**config.mk**
```make
export PLATFORM = asap7
export DESIGN_NAME = hazard_scoreboard
export DESIGN_NICKNAME = d
export VERILOG_FILES = /design/src/rtl/hazard_pkg.sv /design/src/rtl/sb_counter.sv /design/src/rtl/hazard_scoreboard.sv
export SDC_FILE = /design/constraint.sdc
export NUM_CORES = 1
export LEC_CHECK = 0
export BUFFER_PORTS_ARGS = -buffer_cell BUFx2_ASAP7_75t_R
export CORE_ASPECT_RATIO = 1.75
export CORE_UTILIZATION = 60
export CORNER = TC
export CTS_BUF_LIST = BUFx4_ASAP7_75t_R
export CTS_CLUSTER_SIZE = 14
export DETAILED_ROUTE_END_ITERATION = 16
export GPL_ROUTABILITY_DRIVEN = 0
export GPL_TIMING_DRIVEN = 0
export PLACE_DENSITY_LB_ADDON = 0.3
export SKIP_LAST_GASP = 1
export SLEW_MARGIN = 10
export SYNTH_ARGS = -nofsm -noshare
export SYNTH_HDL_FRONTEND = slang
export SYNTH_HIERARCHICAL = 1
export SYNTH_MINIMUM_KEEP_SIZE = 0
export SYNTH_SLANG_ARGS = --single-unit
export TNS_END_PERCENT = 10
```
**constraint.sdc**
```tcl
# times in ps, capacitances in fF
create_clock -name clk -period 1351 [get_ports clk]
set_input_delay 202.65 -clock clk [delete_from_list [all_inputs] [get_ports clk]]
set_output_delay 202.65 -clock clk [all_outputs]
set_load 1 [all_outputs]
```
**src/rtl/hazard_pkg.sv**
```systemverilog
// Shared definitions for the register-hazard scoreboard: latency classes,
// default register-file geometry and a latency clamp helper.
package hazard_pkg;

    localparam int unsigned LAT_ALU          = 1;
    localparam int unsigned LAT_LOAD         = 2;
    localparam int unsigned LAT_MULDIV       = 4;

    localparam int unsigned DEFAULT_NUM_REGS = 32;
    localparam int unsigned DEFAULT_REG_W    = $clog2(DEFAULT_NUM_REGS);

    typedef logic [DEFAULT_REG_W-1:0] reg_num_t;

    // Latency 0 behaves like an ALU op; anything above max_lat is clamped.
    function automatic int unsigned eff_lat(input int unsigned lat,
                                            input int unsigned max_lat);
        if (lat == 0) begin
            return 1;
        end
        if (lat > max_lat) begin
            return max_lat;
        end
        return lat;
    endfunction

endpackage

```
**src/rtl/sb_counter.sv**
```systemverilog
// Per-register pending-result down-counter: load wins over decrement,
// hold freezes the count, busy flags a not-yet-forwardable result.
module sb_counter #(
    parameter int unsigned LAT_W = 3
) (
    input  logic             clk,
    input  logic             rst,
    input  logic             hold_i,
    input  logic             load_i,
    input  logic [LAT_W-1:0] load_val_i,
    output logic             busy_o
);

    logic [LAT_W-1:0] cnt_q;
    logic [LAT_W-1:0] cnt_d;

    always_comb begin
        cnt_d = cnt_q;
        if (!hold_i) begin
            if (load_i) begin
                cnt_d = load_val_i;
            end else if (cnt_q != '0) begin
                cnt_d = cnt_q - LAT_W'(1);
            end
        end
    end

    always_ff @(posedge clk or posedge rst) begin
        if (rst) begin
            cnt_q <= '0;
        end else begin
            cnt_q <= cnt_d;
        end
    end

    assign busy_o = (cnt_q != '0);

endmodule

```
**src/rtl/hazard_scoreboard.sv**
```systemverilog
// Register-hazard scoreboard beside ID: one down-counter per register,
// stall while any used source is pending, saturating stall-cycle counter.
module hazard_scoreboard
    import hazard_pkg::*;
#(
    parameter int unsigned NUM_REGS = DEFAULT_NUM_REGS,
    parameter int unsigned NUM_SRC  = 2,
    parameter int unsigned MAX_LAT  = LAT_MULDIV,
    parameter int unsigned REG_W    = $clog2(NUM_REGS),
    parameter int unsigned LAT_W    = $clog2(MAX_LAT + 1)
) (
    input  logic                     clk,
    input  logic                     rst,
    input  logic                     id_valid,
    input  logic [NUM_SRC*REG_W-1:0] id_src_num,
    input  logic [NUM_SRC-1:0]       id_src_used,
    input  logic                     id_dst_we,
    input  logic [REG_W-1:0]         id_dst_num,
    input  logic [LAT_W-1:0]         id_lat,
    input  logic                     flush,
    input  logic                     pipe_hold,
    output logic                     stall_id,
    output logic                     issue,
    output logic [31:0]              stall_cycles
);

    // Busy vector spans every encodable register number so that lookups
    // never index past the end; slots outside the register file read idle.
    localparam int unsigned NUM_SLOTS = 1 << REG_W;

    logic [NUM_SLOTS-1:0] busy;
    logic                 hz;
    logic                 dst_load;
    logic [LAT_W-1:0]     load_val;
    logic [31:0]          stall_cycles_q;
    logic [31:0]          stall_cycles_d;

    always_comb begin
        logic [REG_W-1:0] src;
        hz  = 1'b0;
        src = '0;
        for (int unsigned i = 0; i < NUM_SRC; i++) begin
            src = id_src_num[i*REG_W +: REG_W];
            if (id_src_used[i] && (src != '0) && busy[src]) begin
                hz = 1'b1;
            end
        end
    end

    assign stall_id = id_valid && !flush && hz;
    assign issue    = id_valid && !flush && !hz && !pipe_hold;
    assign dst_load = issue && id_dst_we && (id_dst_num != '0);
    assign load_val = LAT_W'(eff_lat(32'(id_lat), MAX_LAT) - 1);

    for (genvar r = 0; r < NUM_SLOTS; r++) begin : g_reg
        if ((r >= 1) && (r < NUM_REGS)) begin : g_cnt
            sb_counter #(
                .LAT_W (LAT_W)
            ) u_cnt (
                .clk        (clk),
                .rst        (rst),
                .hold_i     (pipe_hold),
                .load_i     (dst_load && (id_dst_num == REG_W'(r))),
                .load_val_i (load_val),
                .busy_o     (busy[r])
            );
        end else begin : g_zero
            assign busy[r] = 1'b0;
        end
    end

    always_comb begin
        stall_cycles_d = stall_cycles_q;
        if (stall_id && (stall_cycles_q != '1)) begin
            stall_cycles_d = stall_cycles_q + 32'd1;
        end
    end

    always_ff @(posedge clk or posedge rst) begin
        if (rst) begin
            stall_cycles_q <= '0;
        end else begin
            stall_cycles_q <= stall_cycles_d;
        end
    end

    assign stall_cycles = stall_cycles_q;

endmodule

```
Word level (Yosys, flattened, before mapping). Cells that the tools add are included. Widths: inputs -> output; s select.

$lt $le $gt $ge: 3. Multiplexer cells: 75. Reduce and logical (&&, ||, !) cells: 142. Equality and inequality tests: 32. $add $sub $neg: 33. Bitwise logic cells: 1.

Operators by type and width (count): $mux 3 (65); $sub 3x1->3 const B (32); $reduce_bool 3->1 (31); $eq 5x5->1 const B (16); $reduce_and 2->1 (31); $reduce_bool 2->1 (31); $logic_and 1x1->1 (42); $eq 5x4->1 const B (8); $add 32x1->32 const B (1); $ne 32x32->1 const B (1); $eq 5x3->1 const B (4); $reduce_bool 5->1 (3); $lt 5x6->1 const B (2); $bmux 1 s5 (2); $eq 5x2->1 const B (2); $mux 1 (8); $eq 5x1->1 const B (1); $gt 3x3->1 const B (1); $logic_not 1->1 (3); $logic_not 3->1 (1); $not 1->1 (1).

Input bits: 26. Output and inout port bits: 34. Register bits: 125. Word-level logic and storage cells: 318.

Logic depth before layout (Yosys ltp).
Word-level depth: 14. Mapped depth: 15. Mapped depth without buffers: 13.

Hierarchy. The synthesis kept the hierarchy.

By module, submodules not included: sb_counter (seq. area each 1.137 µm², cells each 22, area an instance 2.799 µm², times used 31); hazard_scoreboard (seq. area each 12.131 µm², cells each 348, area an instance 40.795 µm², times used 1).

Worst setup path before layout. OpenSTA, ideal clock, no wires.

Kind: in2out. From: input id_src_num[0]. To: output issue. Data arrival time: 482.6 ps. Cell stages on the path: 10. Required time: 1148.4 ps. Path slack: 665.7 ps. Path buffers: 4. Cell sequence: BUFx2 -> BUFx3 -> OR3x1 -> OA211x2 -> OA33x2 -> AO21x1 -> OA22x2 -> BUFx2 -> AND2x2 -> BUFx2.

Cells in the longest elaborated chain, start to end: 8. Elaborated cells between the ends (all ways): 10.

RTL lines: start: declaration (RTL line hazard_scoreboard.sv:15) `input logic [NUM_SRC*REG_W-1:0] id_src_num,`; $bmux 1 s5 / $reduce_bool 5->1 (equally long branches) (RTL line hazard_scoreboard.sv:44) `if (id_src_used[i] && (src != '0) && busy[src]) begin`; $mux 1 (implied by the code) / $logic_and 1x1->1 (equally long branches) (RTL line hazard_scoreboard.sv:44); $logic_and 1x1->1 * (RTL line hazard_scoreboard.sv:44); $mux 1 * (2 in a row) (RTL line hazard_scoreboard.sv:44); $logic_not 1->1 * (RTL line hazard_scoreboard.sv:51) `assign issue = id_valid && !flush && !hz && !pipe_hold;`; $logic_and 1x1->1 * (2 in a row) (RTL line hazard_scoreboard.sv:51); end: declaration (RTL line hazard_scoreboard.sv:23) `output logic issue,`.

Mark *: on every way between the ends. The rest lies on a longest branch, timed or not. The select of a mux whose other input is x is not followed.

Worst setup path in the final report. Ends and elaborated chain as after synthesis.

==> flow_metrics.tcl <==
set metrics [dict create \
    synth.distinct_cells 33 \
    finalHoldViolations 0 \
    min_path_type "reg2reg" \
    yosys_warnings 63 \
    finalCritPeriodShare_pct 56.1 \
    cts_resized 0 \
    ys.flop_type "DFFASRHQNx1" \
    wl_um 2600 \
    cts.sinks 125 \
    synth_seq_area_share_pct 37.1 \
    status "finished, final reports clean" \
    dp_hpwl_um 1970 \
    clockBufferDepth 2 \
    grt_max_degree 39 \
    fill_cells 1169 \
    cts_made_buffers 17 \
    whs_path_depth 1 \
    startpoint_type "primary input" \
    critPathMaxStageDelay_ps 36 \
    nets 1258 \
    cp.arrival_ps 555 \
    die_h_um 21.3 \
    final_common_cell "INVx1" \
    grt_util_all_layers_pct 11.7 \
    r2r_slack_ps 819 \
    worst_slack_ps 593 \
    multi_input_area_um2 66.3 \
    cts_tree "done" \
    setup_violations 0 \
    diodes 0 \
    crit_chain "BUFx2 > BUFx2 > BUFx3 > OR3x1 > OA211x2 > OA33x2 > AO21x1 > OA22x2 > BUFx2 > AND2x2 > BUFx2 > BUFx2" \
    cts_root_buf "BUFx4" \
    combPwrFrac_pct 25.1 \
    synthToLayoutAreaGrowth_pct 13.9 \
    grt_overflow_total 0 \
    viasPerCell 6.88 \
    syn_avg_cell_area_um2 0.124 \
    switching_share_pct 38.3 \
    cts_setup_buffers 0 \
    die_width_um 13.0 \
    critPathTopFamily "buffers and inverters" \
    num_vias 9549 \
    crit_cells 12 \
    regArea_um2 47.4 \
    netlist_area_um2 128 \
    max_freq_mhz 1320 \
    cp-end-kind "output port" \
    rsz0062_at_grt "no" \
    wl_m3_um 1520 \
    synth_cells 1030 \
    clk_latency_ps 79 \
    ir_drop_v 0.000506 \
    synth.area.top_cells "DFFASRHQNx1 37%, INVx1 8.6%, NAND2x1 6.0%, AO32x1 5.7%, OA31x2 5.3%" \
    ctsHoldBuffers 0 \
    path_clk_slew_ps 22 \
    ios 60 \
    synth_top_area_share_pct 37.1 \
    layout_common_cells "250 x INVx1, 125 x DFFASRHQNx1, 125 x TIEHIx1, 88 x NAND2x1, 69 x BUFx2" \
    async_flop_share_pct 100 \
    worstMarginPinSlew_ps 251 \
    p_switching_mw 0.0802 \
    first_pass_iters 3 \
    p_per_area_nw_per_um2 1440 \
    finalMaxSlewViolations 0 \
    worstSetupPathType "in2out" \
    yosys.area.top_type "DFFASRHQNx1" \
    clockPowerShare_pct 34.2 \
    rows 71 \
    port_buffers 56 \
    dieArea_um2 277 \
    grt_pass1_wl_um 4210 \
    first_iter_violations 167 \
    maxCapViolations 0 \
    pre_cts_slack_ps 599 \
    fin_util_pct 69.1 \
    route.detailed.drc 0 \
    slowest_stage "OA33x2" \
    cp_common_cell "BUFx2" \
    reg2reg_to "g_reg[6].g_cnt.u_cnt/cnt_q[1]" \
    finalSetupTns_ps 0 \
    start_util_pct 60.7 \
    drive_above_1_share_pct 26.0 \
    whs_endpoint "stall_cycles[31]" \
    synth_seq_cells 125 \
    r2r_cells 15 \
    path_buf_inv 6 \
    drtAntennaViolNets 0 \
    m4_length_um 209 \
    reg2reg_from "g_reg[21].g_cnt.u_cnt/cnt_q[0]" \
    critPathMaxFanout 10 \
    final.setup_skew_ps 6.15 \
    wl_per_cell_um 1.87 \
    maxSlewHeadroom_pct 21.5 \
    crit_required_ps 1148 \
    power.internal_mw 0.129 \
    p_seq_share_pct 40.6 \
    leakage_nw 103 \
    drt-m2-wl_um 807 \
    fin_crit_ps 758 \
    grt_pass1_vias 9001 \
    fp.coreArea_um2 210 \
    htree_num_levels 4 \
    hp-start "stall_cycles[31]" \
]
[kinds of logic (layout without fill, tap and decap cells)]
family                 after synthesis  after routing  synth area share, %
buffers and inverters              268            360                 9.76
flip-flops                         125            125                 37.1
AO/OA/AOI/OAI                      276            276                 27.4
other                               33            156                 1.13
AND/OR/NAND/NOR                    303            303                 21.4
XOR/XNOR                            25             25                 3.14
[how the worst max path moves through the flow]
stage	startpoint	to	slack, ps
global route	id_src_num[0]	issue	587
global placement	pipe_hold	issue	569
finish	id_src_num[0]	issue	593
CTS	id_src_num[0]	issue	598
floorplan	id_src_num[0]	issue	666
detailed placement	id_src_num[0]	issue	599
[per-layer routing]
metal	share of wire [%]	up-vias	global-route usage [%]
M4	8.1	38	3.44
M2	31	5317	22.2
M1	-	3739	-
M3	59	455	27.4
M7	0	-	0
M6	0	0	0
M5	2.3	0	3.23
[flip-flops by register name, summed over array words and instances, names as in the netlist]
name                 count
g.g_cnt.u_cnt/cnt_q     93
stall_cycles            32
[layout make-up]
type                            instances  share of cell area [%]
Clock inverter                         13                   0.652
Sequential cell                       125                    32.6
Clock buffer                           19                    1.34
Tap cell                              142                    2.85
Inverter                              250                    7.53
Buffer                                 18                    1.04
Tie cell                              156                    4.70
Timing Repair Buffer                   60                    3.62
Multi-Input combinational cell        604                    45.6
[power by group through the flow]
stage / logic, mW / registers, mW / clock network (mW)
after CTS: 0.0523 / 0.0851 / 0.0720
after global placement: 0.0518 / 0.0871 / 0
after floorplan: 0.0392 / 0.0859 / 0
final: 0.0527 / 0.0851 / 0.0717
after detailed placement: 0.0521 / 0.0872 / 0
after global routing: 0.0556 / 0.0857 / 0.0756
[metrics by stage]
stage	cells	instance area, um2	hold WS [ps]	power (mW)
6_report	1387	145	61.6	0.210
5_1_grt	1387	145	62.8	0.217
4_1_cts	1385	145	61.7	0.209
3_5_place_dp	1353	142	62.0	0.139
3_3_place_gp	1351	141	61.9	0.139
2_1_floorplan	1153	133	59.0	0.125
[cell usage after synthesis, types with 2 or more instances]
| cell | instances |
|---|---|
| AO222x2 | 2 |
| INVx1 | 250 |
| OA21x2 | 13 |
| AND5x1 | 2 |
| AO22x2 | 31 |
| AO32x1 | 62 |
| AND3x1 | 49 |
| NAND2x1 | 88 |
| DFFASRHQNx1 | 125 |
| OA31x2 | 31 |
| OR2x2 | 2 |
| NOR2x1 | 41 |
| AND2x2 | 59 |
| XNOR2x2 | 25 |
| OAI21x1 | 37 |
| AND4x1 | 16 |
| BUFx2 | 14 |
| AO21x1 | 47 |
| OR5x1 | 6 |
| TIEHIx1 | 32 |
| OR3x1 | 16 |
| BUFx6f | 2 |
| OR4x1 | 23 |
| OA211x2 | 48 |
Power figures use the tool's default switching activity.
